$ cat src/rtl/lif_array_scheduler.sv
// lif_array_scheduler: time-multiplexed LIF neuron array, one shared update per accepted current.
// Optional LIF_REFRACTORY_EN adds a per-neuron refractory counter.
module lif_array_scheduler #(
    parameter int N_NEURONS    = 8,
    parameter int IDX_W        = $clog2(N_NEURONS),
    parameter int THRESH_RST   = 230,
    parameter int REFRAC_STEPS = 2
) (
    input  logic                 clk,
    input  logic                 rst_n,
    input  logic                 start,
    input  logic                 cur_valid,
    input  logic [7:0]           cur_data,
    output logic                 cur_ready,
    output logic [IDX_W-1:0]     cur_idx,
    input  logic                 cfg_we,
    input  logic [7:0]           cfg_thresh,
    input  logic [1:0]           cfg_decay,
    output logic                 busy,
    output logic                 done,
    output logic [N_NEURONS-1:0] spike_vec,
    input  logic [IDX_W-1:0]     rd_idx,
    output logic [7:0]           rd_state
);
    typedef enum logic [1:0] {IDLE, RUN, DONE} state_t;
    localparam logic [IDX_W-1:0] LAST = IDX_W'(N_NEURONS - 1);

    state_t               r_st, w_nxt;
    logic [7:0]           r_mem [N_NEURONS];
    logic [7:0]           r_thresh;
    logic [1:0]           r_decay;
    logic [IDX_W-1:0]     r_idx;
    logic [N_NEURONS-1:0] r_acc, r_spike_vec, w_acc_nxt;
    logic [7:0]           w_u, w_leak, w_sat;
    logic [8:0]           w_sum;
    logic                 w_xfer, w_hold, w_spike;

    assign w_xfer = (r_st == RUN) && cur_valid;
    assign w_u    = r_mem[r_idx];
    // Leak keeps 1/2, 3/4 or 7/8 of U using truncated shift terms; mode 3 forgets U entirely.
    assign w_leak = (r_decay == 2'd3) ? 8'd0 :
                    (w_u >> 1) + ((r_decay != 2'd0) ? (w_u >> 2) : 8'd0)
                               + ((r_decay == 2'd2) ? (w_u >> 3) : 8'd0);
    assign w_sum   = {1'b0, cur_data} + {1'b0, w_leak};
    assign w_sat   = w_sum[8] ? 8'hFF : w_sum[7:0];
    assign w_spike = !w_hold && (w_u >= r_thresh);

`ifdef LIF_REFRACTORY_EN
    logic [3:0] r_ref [N_NEURONS];

    assign w_hold = r_ref[r_idx] != 4'd0;

    always_ff @(posedge clk) begin
        if (!rst_n) begin
            for (int i = 0; i < N_NEURONS; i++) r_ref[i] <= 4'd0;
        end else if (w_xfer) begin
            r_ref[r_idx] <= w_hold ? r_ref[r_idx] - 4'd1 : (w_spike ? 4'(REFRAC_STEPS) : 4'd0);
        end
    end
`else
    assign w_hold = 1'b0;
`endif

    always_comb begin
        w_acc_nxt        = r_acc;
        w_acc_nxt[r_idx] = w_spike;
        w_nxt = (r_st == IDLE) ? (start ? RUN : IDLE) :
                (r_st == RUN)  ? ((w_xfer && r_idx == LAST) ? DONE : RUN) : IDLE;
    end

    always_ff @(posedge clk) begin
        if (!rst_n) begin
            r_st        <= IDLE;
            r_idx       <= '0;
            r_thresh    <= 8'(THRESH_RST);
            r_decay     <= 2'd2;
            r_acc       <= '0;
            r_spike_vec <= '0;
            for (int i = 0; i < N_NEURONS; i++) r_mem[i] <= 8'd0;
        end else begin
            r_st <= w_nxt;
            if (r_st == IDLE && cfg_we) begin
                r_thresh <= cfg_thresh;
                r_decay  <= cfg_decay;
            end
            if (r_st == IDLE && start) begin
                r_idx <= '0;
                r_acc <= '0;
            end
            if (r_st == DONE) r_idx <= '0;
            if (w_xfer) begin
                r_mem[r_idx] <= (w_hold || w_spike) ? 8'd0 : w_sat;
                r_acc        <= w_acc_nxt;
                r_idx        <= (r_idx == LAST) ? '0 : r_idx + 1'b1;
                if (r_idx == LAST) r_spike_vec <= w_acc_nxt;
            end
        end
    end

    assign cur_ready = r_st == RUN;
    assign cur_idx   = r_idx;
    assign busy      = r_st != IDLE;
    assign done      = r_st == DONE;
    assign spike_vec = r_spike_vec;
    assign rd_state  = (32'(rd_idx) < N_NEURONS) ? r_mem[rd_idx] : 8'd0;
endmodule

$ cat config.mk
export PLATFORM = ihp-sg13g2
export DESIGN_NAME = lif_array_scheduler
export DESIGN_NICKNAME = d
export VERILOG_FILES = /design/src/rtl/lif_array_scheduler.sv
export SDC_FILE = /design/constraint.sdc
export NUM_CORES = 1
export LEC_CHECK = 0
export ABC_AREA = 1
export BUFFER_PORTS_ARGS = -buffer_cell sg13g2_buf_2
export CORE_UTILIZATION = 55
export CTS_BUF_LIST = sg13g2_buf_4
export CTS_CLUSTER_DIAMETER = 120
export CTS_CLUSTER_SIZE = 5
export DETAILED_ROUTE_END_ITERATION = 6
export GPL_TIMING_DRIVEN = 0
export PLACE_DENSITY_LB_ADDON = 0.12
export SLEW_MARGIN = 30
export SYNTH_ARGS = -nofsm -noshare
export SYNTH_HDL_FRONTEND = slang
export SYNTH_SLANG_ARGS = --single-unit
$ cat constraint.sdc
create_clock -name clk -period 2.6 [get_ports clk]
set_clock_uncertainty 0.05 [all_clocks]
set_input_delay 0.39 -clock clk [delete_from_list [all_inputs] [get_ports clk]]
set_output_delay 0.39 -clock clk [all_outputs]
set_load 0.005 [all_outputs]
$ cat ihp-sg13g2_excerpts/config.mk
# From ihp-sg13g2/config.mk (excerpt)
# A value set with ?= is a default, which the design's own settings replace.
export DONT_USE_CELLS += \
sg13g2_lgcp_1 \
sg13g2_sighold \
sg13g2_slgcp_1 \
sg13g2_dfrbp_2
export MIN_ROUTING_LAYER    ?= Metal2
export MAX_ROUTING_LAYER    ?= Metal5
$ cat ihp-sg13g2_excerpts/tech.lef
# From ihp-sg13g2/lef/sg13g2_tech.lef (excerpt)
LAYER Metal1
  TYPE ROUTING ;
  DIRECTION HORIZONTAL ;
  PITCH 0.42 ;
  WIDTH 0.16 ;
END Metal1
LAYER Metal2
  TYPE ROUTING ;
  DIRECTION VERTICAL ;
  PITCH 0.48 ;
  WIDTH 0.20 ;
END Metal2
LAYER Metal3
  TYPE ROUTING ;
  DIRECTION HORIZONTAL ;
  PITCH 0.42 ;
  WIDTH 0.20 ;
END Metal3
LAYER Metal4
  TYPE ROUTING ;
  DIRECTION VERTICAL ;
  PITCH 0.48 ;
  WIDTH 0.20 ;
END Metal4
LAYER Metal5
  TYPE ROUTING ;
  DIRECTION HORIZONTAL ;
  PITCH 0.42 ;
  WIDTH 0.20 ;
END Metal5
# From ihp-sg13g2/lef/sg13g2_stdcell.lef (excerpt)
SITE CoreSite
  CLASS CORE ;
  SIZE 0.48 BY 3.78 ;
END CoreSite
$ cat ihp-sg13g2_excerpts/setRC.tcl
# From ihp-sg13g2/setRC.tcl (excerpt)
# Resistance in kohm and capacitance in pF, per um of wire. Final timing uses extracted values instead.
set_layer_rc -layer Metal2 -resistance 2.53519E-03 -capacitance 1.69121E-04
set_layer_rc -layer Metal3 -resistance 1.54329E-03 -capacitance 1.82832E-04
set_layer_rc -layer Metal4 -resistance 6.31424E-04 -capacitance 1.66454E-04
set_layer_rc -layer Metal5 -resistance 6.84051E-04 -capacitance 8.57431E-05
set_wire_rc -signal -resistance 2.07259E-03 -capacitance 1.73072E-04
set_wire_rc -clock -resistance 2.48603E-03 -capacitance 1.44812E-04
$ cat ihp-sg13g2_excerpts/cells.lib
/* Parts of the Liberty data used for synthesis and timing (excerpt, values as in the source). It
   holds, for a selection of cell families, the type with the most instances after synthesis of run
   1. It also covers part of the worst setup path after synthesis of run 1. Some of that path's arcs
   have their delay table, with only the index points near the path's slews and loads. Where several
   tables fit an arc's edges, the slowest sets its delay; tables that set no delay on this path are
   left out. The other tables are samples, cut to their first index points. Everything else is left
   out. */
/* ihp-sg13g2/lib/sg13g2_stdcell_typ_1p20V_25C.lib */
library (sg13g2_stdcell_typ_1p20V_25C) {
  delay_model : table_lookup;
  capacitive_load_unit (1,pf);
  leakage_power_unit : "1pW";
  time_unit : "1ns";
  voltage_unit : "1V";
  nom_temperature : 25;
  nom_voltage : 1.2;
  operating_conditions (sg13g2_stdcell_typ_1p20V_25C) {
    process : 1;
    temperature : 25;
    voltage : 1.2;
  }
  lu_table_template (TIMING_DELAY_7x7ds1) {
    variable_1 : input_net_transition;
    variable_2 : total_output_net_capacitance;
  }
  power_lut_template (passive_POWER_7x1ds1) {
    variable_1 : input_transition_time;
  }
  cell (sg13g2_dfrbpq_1) {
    area : 48.9888;
    cell_leakage_power : 510.516;
    pin (Q) {
      direction : "output";
      function : "IQ";
      max_capacitance : 0.3;
    }
    pin (CLK) {
      direction : "input";
      capacitance : 0.00276968;
      rise_capacitance : 0.00296935;
      fall_capacitance : 0.00253673;
      internal_power () {
        rise_power (passive_POWER_7x1ds1) {
          index_1 ("0.0186, 0.0966");
          values ( \
            "0.0110468, 0.0106605" \
          );
        }
      }
    }
    pin (D) {
      direction : "input";
      capacitance : 0.00141962;
      rise_capacitance : 0.00140953;
      fall_capacitance : 0.00142972;
    }
    pin (RESET_B) {
      direction : "input";
      capacitance : 0.00508666;
      rise_capacitance : 0.00509659;
      fall_capacitance : 0.00507838;
    }
    ff (IQ,IQN) {
      clear : "RESET_B'";
      clocked_on : "CLK";
      next_state : "D";
    }
  }
  cell (sg13g2_inv_1) {
    area : 5.4432;
    cell_leakage_power : 63.0032;
    pin (Y) {
      direction : "output";
      function : "!(A)";
      max_capacitance : 0.3;
    }
    pin (A) {
      direction : "input";
      capacitance : 0.00286745;
      rise_capacitance : 0.0029192;
      fall_capacitance : 0.00281571;
    }
  }
  cell (sg13g2_nand2_1) {
    area : 7.2576;
    cell_leakage_power : 81.2456;
    pin (Y) {
      direction : "output";
      function : "!(A*B)";
      max_capacitance : 0.3;
    }
    pin (A) {
      direction : "input";
      capacitance : 0.00288593;
      rise_capacitance : 0.00292764;
      fall_capacitance : 0.00284422;
    }
    pin (B) {
      direction : "input";
      capacitance : 0.00297812;
      rise_capacitance : 0.00309603;
      fall_capacitance : 0.0028602;
    }
  }
  cell (sg13g2_nand3_1) {
    area : 9.072;
    pin (Y) {
      direction : "output";
      function : "!(A*B*C)";
      max_capacitance : 0.3;
      timing () {
        related_pin : "A";
        timing_sense : negative_unate;
        timing_type : combinational;
        cell_fall (TIMING_DELAY_7x7ds1) {
          index_1 ("0.0186, 0.0966, 0.174");
          index_2 ("0.001, 0.0234");
          values ( \
            "0.0439296, 0.180243", \
            "0.0694206, 0.217081", \
            "0.0856332, 0.252329" \
          );
        }
      }
    }
    pin (A) {
      direction : "input";
      capacitance : 0.00287977;
      rise_capacitance : 0.00291574;
      fall_capacitance : 0.0028438;
    }
    pin (B) {
      direction : "input";
      capacitance : 0.00300949;
      rise_capacitance : 0.00311491;
      fall_capacitance : 0.00290407;
    }
    pin (C) {
      direction : "input";
      capacitance : 0.00297917;
      rise_capacitance : 0.00310025;
      fall_capacitance : 0.00285809;
    }
  }
  cell (sg13g2_nor2_2) {
    area : 10.8864;
    pin (Y) {
      direction : "output";
      function : "!(A+B)";
      max_capacitance : 0.3;
      timing () {
        related_pin : "A";
        timing_sense : negative_unate;
        timing_type : combinational;
        cell_fall (TIMING_DELAY_7x7ds1) {
          index_1 ("0.0186, 0.0966");
          index_2 ("0.001, 0.0234");
          values ( \
            "0.0236448, 0.0508169", \
            "0.0488899, 0.091966" \
          );
        }
      }
    }
    pin (A) {
      direction : "input";
      capacitance : 0.00580332;
      rise_capacitance : 0.0057576;
      fall_capacitance : 0.00584904;
    }
    pin (B) {
      direction : "input";
      capacitance : 0.00560432;
      rise_capacitance : 0.00575112;
      fall_capacitance : 0.00545751;
    }
  }
  cell (sg13g2_o21ai_1) {
    area : 9.072;
    cell_leakage_power : 126.64;
    pin (Y) {
      direction : "output";
      function : "!((A1+A2)*B1)";
      max_capacitance : 0.3;
      timing () {
        related_pin : "B1";
        timing_sense : negative_unate;
        timing_type : combinational;
        when : "(!A1 * A2)";
        cell_fall (TIMING_DELAY_7x7ds1) {
          index_1 ("0.0186, 0.0966, 0.174");
          index_2 ("0.001, 0.0234");
          values ( \
            "0.0305325, 0.125421", \
            "0.0513187, 0.164905", \
            "0.0623565, 0.198658" \
          );
        }
      }
    }
    pin (A1) {
      direction : "input";
      capacitance : 0.00337155;
      rise_capacitance : 0.00346418;
      fall_capacitance : 0.00327892;
    }
    pin (A2) {
      direction : "input";
      capacitance : 0.0033406;
      rise_capacitance : 0.00352754;
      fall_capacitance : 0.00315366;
    }
    pin (B1) {
      direction : "input";
      capacitance : 0.00320963;
      rise_capacitance : 0.00329962;
      fall_capacitance : 0.00311964;
    }
  }
  cell (sg13g2_xnor2_1) {
    area : 14.5152;
    pin (Y) {
      direction : "output";
      function : "!(A^B)";
      max_capacitance : 0.3;
      timing () {
        related_pin : "B";
        timing_sense : positive_unate;
        timing_type : combinational;
        when : "A";
        cell_rise (TIMING_DELAY_7x7ds1) {
          index_1 ("0.0186, 0.0966");
          index_2 ("0.001, 0.0234");
          values ( \
            "0.0680719, 0.134896", \
            "0.100331, 0.168662" \
          );
        }
      }
    }
    pin (A) {
      direction : "input";
      capacitance : 0.00562179;
      rise_capacitance : 0.00565498;
      fall_capacitance : 0.0055886;
    }
    pin (B) {
      direction : "input";
      capacitance : 0.00508831;
      rise_capacitance : 0.00510961;
      fall_capacitance : 0.00506701;
    }
  }
}
# Cells and area after synthesis of run 1, for the excerpt's cell types
[synth_cell_usage] cell="nand2_1" n=227 area_um2=1647.5
[synth_cell_usage] cell="nand3_1" n=101 area_um2=916.3
[synth_cell_usage] cell="inv_1" n=99 area_um2=538.9
[synth_cell_usage] cell="dfrbpq_1" n=97 area_um2=4751.9
[synth_cell_usage] cell="o21ai_1" n=86 area_um2=780.2
[synth_cell_usage] cell="nor2_2" n=12 area_um2=130.6
[synth_cell_usage] cell="xnor2_1" n=10 area_um2=145.2
[synth_cell_usage] cell="other types (24)" n=266 area_um2=2815.3
[synth_cell_usage] cell="all cells" n=898 area_um2=11725.8

# Worst setup path after synthesis of run 1, arc by arc
# OpenSTA, ideal clock, no wires.
[synth_path_start] path_kind="register -> register" launch_clock_arrival_ns=0.0000
[synth_arcs] cell="dfrbpq_1" pins="CLK to Q" edge_in_out="rise to rise" input_slew_ns=0.0000 fanout=1 output_load_pF=0.0173 cell_delay_ns=0.1948 t_out_ns=0.1948
[synth_arcs] cell="buf_16" pins="A to X" edge_in_out="rise to rise" input_slew_ns=0.0798 fanout=5 output_load_pF=0.0850 cell_delay_ns=0.1024 t_out_ns=0.2972
[synth_arcs] cell="inv_16" pins="A to Y" edge_in_out="rise to fall" input_slew_ns=0.0373 fanout=9 output_load_pF=0.0397 cell_delay_ns=0.0293 t_out_ns=0.3265
[synth_arcs] cell="buf_16" pins="A to X" edge_in_out="fall to fall" input_slew_ns=0.0184 fanout=10 output_load_pF=0.0433 cell_delay_ns=0.0706 t_out_ns=0.3971
[synth_arcs] cell="buf_16" pins="A to X" edge_in_out="fall to fall" input_slew_ns=0.0240 fanout=10 output_load_pF=0.0373 cell_delay_ns=0.0722 t_out_ns=0.4693
[synth_arcs] cell="a21oi_2" pins="A1 to Y" edge_in_out="fall to rise" input_slew_ns=0.0231 fanout=1 output_load_pF=0.0033 cell_delay_ns=0.0510 t_out_ns=0.5202
[synth_arcs] cell="o21ai_1" pins="B1 to Y" edge_in_out="rise to fall" input_slew_ns=0.0414 fanout=1 output_load_pF=0.0028 cell_delay_ns=0.0449 t_out_ns=0.5651
[synth_arcs] cell="nand3_1" pins="A to Y" edge_in_out="fall to rise" input_slew_ns=0.0377 fanout=1 output_load_pF=0.0060 cell_delay_ns=0.0466 t_out_ns=0.6116
[synth_arcs] cell="nand2_2" pins="B to Y" edge_in_out="rise to fall" input_slew_ns=0.0494 fanout=5 output_load_pF=0.0197 cell_delay_ns=0.0858 t_out_ns=0.6975
[synth_arcs] cell="nor2_2" pins="B to Y" edge_in_out="fall to rise" input_slew_ns=0.0733 fanout=3 output_load_pF=0.0110 cell_delay_ns=0.0802 t_out_ns=0.7777
[synth_arcs] cell="xnor2_1" pins="B to Y" edge_in_out="rise to rise" input_slew_ns=0.0714 fanout=2 output_load_pF=0.0081 cell_delay_ns=0.1115 t_out_ns=0.8892
[synth_arcs] cell="xor2_1" pins="B to X" edge_in_out="rise to rise" input_slew_ns=0.1032 fanout=2 output_load_pF=0.0074 cell_delay_ns=0.1452 t_out_ns=1.0344
[synth_arcs] cell="(+5 left out)"
[synth_arcs] cell="nor2_2" pins="A to Y" edge_in_out="rise to fall" input_slew_ns=0.0945 fanout=2 output_load_pF=0.0111 cell_delay_ns=0.0674 t_out_ns=1.4680
[synth_arcs] cell="nand2_2" pins="B to Y" edge_in_out="fall to rise" input_slew_ns=0.0429 fanout=1 output_load_pF=0.0057 cell_delay_ns=0.0395 t_out_ns=1.5075
[synth_arcs] cell="nand2_2" pins="A to Y" edge_in_out="rise to fall" input_slew_ns=0.0296 fanout=2 output_load_pF=0.0106 cell_delay_ns=0.0523 t_out_ns=1.5598
[synth_arcs] cell="nand2_2" pins="A to Y" edge_in_out="fall to rise" input_slew_ns=0.0452 fanout=1 output_load_pF=0.0057 cell_delay_ns=0.0344 t_out_ns=1.5942
[synth_arcs] cell="nand2_2" pins="A to Y" edge_in_out="rise to fall" input_slew_ns=0.0297 fanout=2 output_load_pF=0.0106 cell_delay_ns=0.0524 t_out_ns=1.6466
[synth_arcs] cell="nand2_2" pins="A to Y" edge_in_out="fall to rise" input_slew_ns=0.0453 fanout=2 output_load_pF=0.0058 cell_delay_ns=0.0347 t_out_ns=1.6812
[synth_arcs] cell="nand3_1" pins="A to Y" edge_in_out="rise to fall" input_slew_ns=0.0299 fanout=1 output_load_pF=0.0055 cell_delay_ns=0.0753 t_out_ns=1.7566
[synth_arcs] cell="nand2_2" pins="A to Y" edge_in_out="fall to rise" input_slew_ns=0.0721 fanout=1 output_load_pF=0.0087 cell_delay_ns=0.0471 t_out_ns=1.8037
[synth_arcs] cell="buf_8" pins="A to X" edge_in_out="rise to rise" input_slew_ns=0.0380 fanout=7 output_load_pF=0.0398 cell_delay_ns=0.0805 t_out_ns=1.8842
[synth_arcs] cell="nand2_2" pins="A to Y" edge_in_out="rise to fall" input_slew_ns=0.0339 fanout=8 output_load_pF=0.0228 cell_delay_ns=0.0816 t_out_ns=1.9658
[synth_arcs] cell="nand3_1" pins="A to Y" edge_in_out="fall to rise" input_slew_ns=0.0836 fanout=1 output_load_pF=0.0029 cell_delay_ns=0.0522 t_out_ns=2.0180
[synth_arcs] cell="nand2_1" pins="A to Y" edge_in_out="rise to fall" input_slew_ns=0.0437 fanout=1 output_load_pF=0.0014 cell_delay_ns=0.0394 t_out_ns=2.0574
[synth_capture] arrival_time_ns=2.0574 t_required_ns=2.4300 path_slack_ns=0.3726

==> results of run 1 <==
==> cell usage in the layout, fill, tap and decap left out <==
cell and n:
inv_16 1, inv_2 11, nor2b_1 9, a21oi_2 5, mux2_1 1, nand2b_1 22, nor3_1 4, nor2_1 36
a21oi_1 67, xor2_1 3, buf_1 84, o21ai_1 86, dfrbpq_2 2, tiehi 97, buf_8 7, buf_16 11
nand2_2 41, a21o_1 2, nand3b_1 1, inv_4 1, dfrbpq_1 95, and2_1 1, inv_1 112, a221oi_1 1
nand3_1 101, a22oi_1 18, xnor2_1 10, nor3_2 3, buf_2 56, buf_4 26, nand2_1 217, nor2_2 21
==> logic make-up (layout without fill, tap and decap cells) <==
group           count (synthesis)  in the layout
compound gates                179            179
xor+xnor                       13             13
buf+inv                       151            309
flops                          97             97
mux                             1              1
other cells                     1             97
simple gates                  456            456
==> state kept, by name, summed over array words and instances, names as in the netlist, named ones only <==
register	flops
cur_idx	3
r_acc	7
r_decay	2
r_mem	64
r_st	2
r_thresh	8
spike_vec	8
==> power breakdown <==
part	switching, uW	total [uW]	internal [uW]
clock network	355	612	257
registers	15.8	2060	2040
logic	410	671	260
total	781	3340	2560
==> critical path: cells and delay by family (launching register included) <==
kind | cells | cell delay [ns]
AO/OA/AOI/OAI | 2 | 0.11
XOR/XNOR | 1 | 0.15
flip-flops | 1 | 0.23
buffers and inverters | 12 | 0.84
AND/OR/NAND/NOR | 18 | 1.40
==> area by class of cell <==
type,count,share of cell area (%)
multi-input combinational,649,40.6
sequential,97,33.8
timing repair buffer,126,8.77
tie,97,5.00
buffer,41,4.82
inverter,110,4.64
clock buffer,17,1.75
clock inverter,15,0.580
==> final timing paths <==
| path | end | slack [ns] | depth (start not counted) |
|---|---|---|---|
| worst max-delay path | r_mem[2][6]$_SDFFCE_PN0P_ | -0.29 | 33 |
| worst min-delay path | r_thresh[7]$_SDFFE_PN1P_ | 0.23 | 3 |
| worst max register to register | r_mem[2][6]$_SDFFCE_PN0P_ | -0.29 | 33 |
| worst min register to register | r_mem[4][4]$_SDFFCE_PN0P_ | 0.24 | 2 |
==> timing repair <==
| item | CTS | global route |
|---|---|---|
| gates cloned | 0 | 0 |
| resized for setup | 30 | 22 |
| setup buffers | 26 | 22 |
| pin swaps | 19 | 29 |
| endpoints found under the setup margin | 78 | 73 |
==> per-stage QoR <==
step | setup slack (ns) | util (%)
global placement | -0.104 | 61.3
floorplan | 0.373 | -
global route | -0.491 | 67.4
detailed placement | -0.849 | 62.6
CTS | -0.222 | 66.1
finish | -0.288 | 67.4
==> metal layers <==
layer | track usage, % | vias up | wire length [um]
Metal1 | - | 3378 | -
Metal2 | 25.2 | 2779 | 12700
Metal3 | 17.8 | 190 | 11900
Metal4 | 0.164 | 0 | 1120
Metal5 | 0 | - | 0
==> reports/results.ini, run 1 <==
[final_layout]
fillerInstances = 1148
n_antenna_cell = 0
drive_gt1_share_pct = 16.1
nNetsFinal = 1165
multi_input_area_um2 = 5720
ff_latch_area_um2 = 4760
syn2layout_area_growth_pct = 20.0
stdcell_count = 1152
fin_area_um2 = 14100

[drt]
initialDrtViolationCount = 330
num_vias = 6347
via_per_inst = 5.51
routedWlPerCell_um = 22.3
antenna_left = 0
drt-pass1-iter-count = 5
post-route-drc-count = 0
wirelength_um = 25700

[yosys]
ys_seq_elements = 97
synth-simple-area-share_pct = 32.0
ys_warn_count = 1
yosys.area.top_type_share_pct = 40.5
syn_avg_cell_area_um2 = 13.1
yosys-top-cells-count = nand2_1, nand3_1, inv_1
synth_comb_area_leader = simple AND/OR/NAND/NOR gates
synth_most_common_cell = nand2_1
synthMuxAreaShare_pct = 0.155
synthFlopType = dfrbpq_1
yosys-top-cells-area = dfrbpq_1, nand2_1, nand3_1, o21ai_1, a21oi_1
synthCells = 898
yosysUniqueCellTypes = 31
synthesis.area_um2 = 11700
synth_area_leader_cell = dfrbpq_1
synth_xor_area_share_pct = 1.61
ys_seq_area_share_pct = 40.5
synth-compound-area-share_pct = 14.4

[die]
core_um2 = 20900
die_w_um = 181
start_util_pct = 56.1
dieHeight_um = 181
taps = 0
rows = 38
die_area_um2 = 32800
boundaryPins = 48

[global_route]
grt_pass1_wl_um = 39700
globalRouteTotalUtil_pct = 10.6
antenna_found_initial = 0
overflow = 0
grt_max_degree = 17
grt_pass1_vias = 6205

[place]
post-dp-hpwl_um = 20500
place_area_um2 = 13100
placed_cells = 1074
portBuffers = 43
place_congestion = 0.498

[timing]
slew_headroom_pct = 84.1
fin_crit_sh_pct = 111
fin_crit_ns = 2.89
holdWs_ns = 0.230
worst_pin_slew_ns = 0.399
slew_viol_final = 0
fmax_ghz = 0.346
finalSetupViolCount = 64
setup_tns_ns = -15.93
setup_ws_ns = -0.288
drv_fanout = 1
hold_violations = 0
rsz0062_at_grt = yes

[power]
vdd.ir_drop.worst_uv = 5680
power_uw = 3340
p_leak_uw = 0.483
power_density_nw_per_um2 = 238

[worst_setup_path]
crit_path_start_kind = register
cpMostUsedCell = nand2_2
worstPathArrival_ns = 3.03
crit_fanout = 8
slowest_delay_ns = 0.23
cpMaxStageDelayCell = dfrbpq_2
required_ns = 2.74
endpoint_kind = register
critPathKind = reg2reg

[clocking]
postCtsHoldBufs = 0
cts-root-buf = buf_4
numCtsBuffers = 17
cts_tree = built
clock_latency_ns = 0.31
cts_buffer_depth = 2
cts.sinks = 97
path_clk_slew_ns = 0.05
htree_levels = 4

[min_path]
holdCritPathClass = in2reg
min-delay-start = cfg_thresh[7]

[run_status]
outcome = finished, violations left
violations = max-fanout violations, negative setup slack

[flow_run]
drv_cap = 0

Power figures use the tool's default switching activity.
==> inputs of run 2 (changes only) <==
Settings changed: CAP_MARGIN set to 20, PLACE_DENSITY_LB_ADDON 0.12 to 0.3.
==> run 2 against run 1 <==
Net effect:
- the flow still finishes with violations (max-fanout violations, negative setup slack)
- hold slack better by 0.0018 ns
- routed wire length up 1.6%
- die area unchanged
- clock power about the same
- maximum frequency up 2.9%
- sequential cell count unchanged
- combinational power down 2%
- worst setup slack better by 0.081 ns
- via count up 1.4%
- total power down 0.29%
- sequential share of layout area about the same
- clock-buffer cell count unchanged
- critical path type unchanged
- highest routed layer unchanged
==> reports/results.ini, run 2 (synthesized netlist as in run 1, its figures left out) <==
[timing]
fmax_ghz = 0.356
hold_violations = 0
drv_fanout = 1
finalSetupViolCount = 64
setup_tns_ns = -10.41
rsz0062_at_grt = yes
slew_viol_final = 0
fin_crit_ns = 2.81
setup_ws_ns = -0.207
worst_pin_slew_ns = 0.410
slew_headroom_pct = 83.7
fin_crit_sh_pct = 108

[clocking]
cts-root-buf = buf_4
cts_buffer_depth = 2
htree_levels = 4
clock_latency_ns = 0.30
numCtsBuffers = 17
path_clk_slew_ns = 0.05
cts_tree = built
postCtsHoldBufs = 0
cts.sinks = 97

[final_layout]
drive_gt1_share_pct = 16.1
syn2layout_area_growth_pct = 19.9
layout_common_cells = nand2_1, inv_1, nand3_1, tiehi, dfrbpq_1
largest_reg_flops = 64
fillerInstances = 1134
n_antenna_cell = 0
stdcell_count = 1150
final_common_cell = nand2_1
largest_register = r_mem
nNetsFinal = 1163

[power]
switching_share_pct = 23.6
power.share.combinational_pct = 19.7
vdd.ir_drop.worst_uv = 7420
pwr-share-seq_pct = 61.8
power.switching_uw = 786
power_density_nw_per_um2 = 237
power_frac_clock_pct = 18.4
p_leak_uw = 0.492
p_int_uw = 2550

[flow_run]
drv_cap = 0

[run_status]
outcome = finished, violations left
violations = max-fanout violations, negative setup slack

[die]
die_area_um2 = 32800
start_util_pct = 56.1
rows = 38
core_um2 = 20900
dieHeight_um = 181
die_w_um = 181
taps = 0
boundaryPins = 48

[place]
portBuffers = 43
place_congestion = 0.503
placed_cells = 1074
post-dp-hpwl_um = 20200
post-place-ws_ns = -0.801

[worst_setup_path]
crit_path_start_kind = register
critPathKind = reg2reg
worstPathArrival_ns = 2.94
cpMostUsedCell = nand2_2
cpMaxStageDelayCell = dfrbpq_2
required_ns = 2.74
endpoint_kind = register
slowest_delay_ns = 0.23
crit_fanout = 8
crit_family = simple AND/OR/NAND/NOR gates
critPathBufInv = 11

[global_route]
overflow = 0
antenna_found_initial = 0
grt_pass1_wl_um = 40500
globalRouteTotalUtil_pct = 10.6
grt_pass1_vias = 6436
grt_max_degree = 17

[drt]
routedWlPerCell_um = 22.7
initialDrtViolationCount = 518
num_vias = 6439
wirelength_um = 26100
via_per_inst = 5.60
antenna_left = 0
drt-pass1-iter-count = 4
post-route-drc-count = 0

[min_path]
holdCritPathClass = in2reg

==> run 2: cell count changes in the layout (fill, tap and decap cells not counted) <==
cell | before | now
buf_1 | 84 | 79
buf_2 | 56 | 58
buf_4 | 26 | 27
nand2_1 | 217 | 220
nand2_2 | 41 | 38
nor2_1 | 36 | 37
nor2_2 | 21 | 20
nor2b_1 | 9 | 8
nor2b_2 | 0 | 1
==> run 2: metrics by stage <==
step           total power [uW]  util [%]  cell area [um^2]  hold WS (ns)
2_1_floorplan              2470         -             12400         0.215
3_3_place_gp               2610      61.3             12800         0.229
3_5_place_dp               2630      62.6             13100         0.233
4_1_cts                    3270      66.5             13900         0.219
5_1_grt                    3450      67.3             14100         0.210
6_report                   3330      67.3             14100         0.232
==> run 2: routing by layer <==
layer   vias to the layer above  GRT usage, %  wire (um)
Metal1                     3361             -          -
Metal2                     2843          26.5      13100
Metal3                      235          16.8      11400
Metal4                        0         0.479       1560
Metal5                        -             0          0
==> run 2: worst register-to-register path, delay by kind of cell (launching register included) <==
kind            cells  stage delay [ns]
compound gates      4             0.40
flops               1             0.23
buf+inv            11             0.73
xor+xnor            1             0.10
simple gates       13             1.18
==> run 2: timing repair <==
item	4_1_cts	5_1_grt
endpoints found under the setup margin	78	77
pin swaps	27	24
setup buffers	36	9
gates resized for setup	39	19
==> run 2: worst paths after layout <==
check / cells after the start / slack (ns) / endpoint / start
min: 3 / 0.23 / r_thresh[4]$_SDFFE_PN0P_ / cfg_we
max reg2reg: 29 / -0.21 / r_mem[0][5]$_SDFFCE_PN0P_ / register
min reg2reg: 2 / 0.25 / spike_vec[7]$_SDFFE_PN0P_ / spike_vec[7]$_SDFFE_PN0P_
max: 29 / -0.21 / r_mem[0][5]$_SDFFCE_PN0P_ / register
==> run 2: cell type report <==
cell class                 count  area, um^2  area share, %
timing repair buffer         124        1220           8.69
tie                           97         704           5.01
multi-input combinational    649        5710           40.6
inverter                     110         653           4.65
clock buffer                  17         247           1.76
clock inverter                15        81.6          0.581
sequential                    97        4760           33.8
buffer                        41         688           4.89
==> run 2: power by group through the flow <==
stage          Sequential (uW)  Clock [uW]  Combinational (uW)
2_1_floorplan             2080           0                 388
5_1_grt                   2060         680                 716
3_5_place_dp              2090           0                 544
3_3_place_gp              2090           0                 522
4_1_cts                   2060         619                 593
6_report                  2060         615                 658
==> inputs of run 3 (changes only) <==
Settings changed: CORE_UTILIZATION 55 to 62.
==> run 3 against run 2 <==
Net effect:
- sequential share of layout area grew 0.31 points
- the flow still finishes with violations (max-fanout violations, negative setup slack)
- largest power group unchanged
- maximum frequency decreased by 2.7%
- highest routed layer is now Metal5
- sequential cell count did not move
- critical path type unchanged
==> reports/results.ini, run 3 (synthesized netlist as in run 1, its figures left out) <==
[drt]
wirelength_um = 25600
drt-pass1-iter-count = 5
initialDrtViolationCount = 444
via_per_inst = 5.66
num_vias = 6464
routedWlPerCell_um = 22.4
post-route-drc-count = 0
antenna_left = 0

[place]
portBuffers = 43
placed_cells = 1074
post-dp-hpwl_um = 20000
place_congestion = 0.493

[power]
switching_share_pct = 23.4
p_leak_uw = 0.365
power_frac_clock_pct = 18.6
power.share.combinational_pct = 19.0
pwr-share-seq_pct = 62.4
power.switching_uw = 772
vdd.ir_drop.worst_uv = 11400
power_density_nw_per_um2 = 237
p_int_uw = 2530

[timing]
setup_ws_ns = -0.284
drv_fanout = 1
slew_viol_final = 0
setup_tns_ns = -16.12
finalSetupViolCount = 64
fin_crit_sh_pct = 111
worst_pin_slew_ns = 0.397
fin_crit_ns = 2.88
hold_violations = 0
slew_headroom_pct = 84.2
rsz0062_at_grt = yes
fmax_ghz = 0.347

[final_layout]
largest_reg_flops = 64
final_common_cell = nand2_1
n_antenna_cell = 0
largest_register = r_mem
fin_util_pct = 74.8
syn2layout_area_growth_pct = 18.8
stdcell_count = 1143
layout_common_cells = nand2_1, inv_1, nand3_1, tiehi, dfrbpq_1
drive_gt1_share_pct = 15.3
nNetsFinal = 1156

[clocking]
cts.sinks = 97
cts-root-buf = buf_4
htree_levels = 4
numCtsBuffers = 17
clock_latency_ns = 0.30
path_clk_slew_ns = 0.05
postCtsHoldBufs = 0
cts_tree = built
cts_buffer_depth = 2

[worst_setup_path]
crit_family = simple AND/OR/NAND/NOR gates
worstPathArrival_ns = 3.01
cpMostUsedCell = nand2_2
endpoint_kind = register
crit_path_start_kind = register
required_ns = 2.73
critPathKind = reg2reg
slowest_delay_ns = 0.23
critPathBufInv = 9
crit_fanout = 8
cpMaxStageDelayCell = dfrbpq_2

[global_route]
grt_max_degree = 17
antenna_found_initial = 0
use_metal2_pct = 29.7
gr-usage-metal3_pct = 18.5
grt-busiest-layer = Metal2
globalRouteTotalUtil_pct = 11.9
grt_pass1_wl_um = 40000
use_metal4_pct = 0.583
grt_pass1_vias = 6269
overflow = 0

[run_status]
violations = max-fanout violations, negative setup slack
outcome = finished, violations left

[flow_run]
drv_cap = 0

[die]
dieHeight_um = 173
boundaryPins = 48
core_um2 = 18600
start_util_pct = 63.0
taps = 0
die_w_um = 173
die_area_um2 = 29800
rows = 36

[min_path]
holdCritPathClass = in2reg

-- run 3: cell types whose count changed in the layout (fill, tap and decap cells not counted), moves of 2 or more --
cell and delta:
nor2_1 +2, buf_2 -4, buf_8 -4, nor2_2 -2
-- run 3: worst register-to-register path: cells and delay by family (launching register included) --
family / cells / stage delay, ns
AO/OA/AOI/OAI: 1 / 0.10
buffers and inverters: 9 / 0.62
AND/OR/NAND/NOR: 17 / 1.30
flip-flops: 1 / 0.23
XOR/XNOR: 3 / 0.46
-- run 3: path summary, 6_finish.rpt --
path	start	to	slack (ns)	cells past startpoint
worst max-delay path	register	r_mem[2][6]$_SDFFCE_PN0P_	-0.28	30
worst min-delay path	cfg_we	r_thresh[4]$_SDFFE_PN0P_	0.24	3
worst max register to register	register	r_mem[2][6]$_SDFFCE_PN0P_	-0.28	30
worst min register to register	r_mem[1][7]$_SDFFCE_PN0P_	r_mem[1][7]$_SDFFCE_PN0P_	0.25	2
-- run 3: layer usage --
| metal | wire length [um] | share of wire (%) | vias up |
|---|---|---|---|
| Metal1 | - | - | 3340 |
| Metal2 | 12900 | 50 | 2828 |
| Metal3 | 10900 | 43 | 283 |
| Metal4 | 1760 | 6.9 | 13 |
| Metal5 | 111 | 0.43 | - |
-- run 3: power by group through the flow --
| stage | registers [uW] | clock network, uW | logic, uW |
|---|---|---|---|
| after floorplan | 2080 | 0 | 388 |
| after global routing | 2060 | 679 | 683 |
| after CTS | 2060 | 620 | 602 |
| after detailed placement | 2090 | 0 | 544 |
| after global placement | 2090 | 0 | 520 |
| final | 2060 | 612 | 627 |
-- run 3: cell type report --
type,count,area (um^2)
Tie cell,97,704
Fill cell,903,4690
Clock buffer,17,247
Buffer,41,679
Timing Repair Buffer,117,1110
Clock inverter,15,81.6
Inverter,110,655
Multi-Input combinational cell,649,5690
Sequential cell,97,4760
-- run 3: metrics by stage --
stage / hold WS, ns / setup WS (ns) / power (uW) / instance area (um^2)
2_1_floorplan: 0.215 / 0.373 / 2470 / 12400
3_3_place_gp: 0.228 / -0.0733 / 2610 / 12800
3_5_place_dp: 0.232 / -0.868 / 2630 / 13100
4_1_cts: 0.216 / -0.206 / 3280 / 13800
5_1_grt: 0.204 / -0.497 / 3420 / 13900
6_report: 0.239 / -0.284 / 3300 / 13900
-- run 3: what timing repair did --
action                     CTS  global route
setup buffers               33             4
resized for setup           30            14
setup endpoints to repair   78            65
pin swaps                   15            10
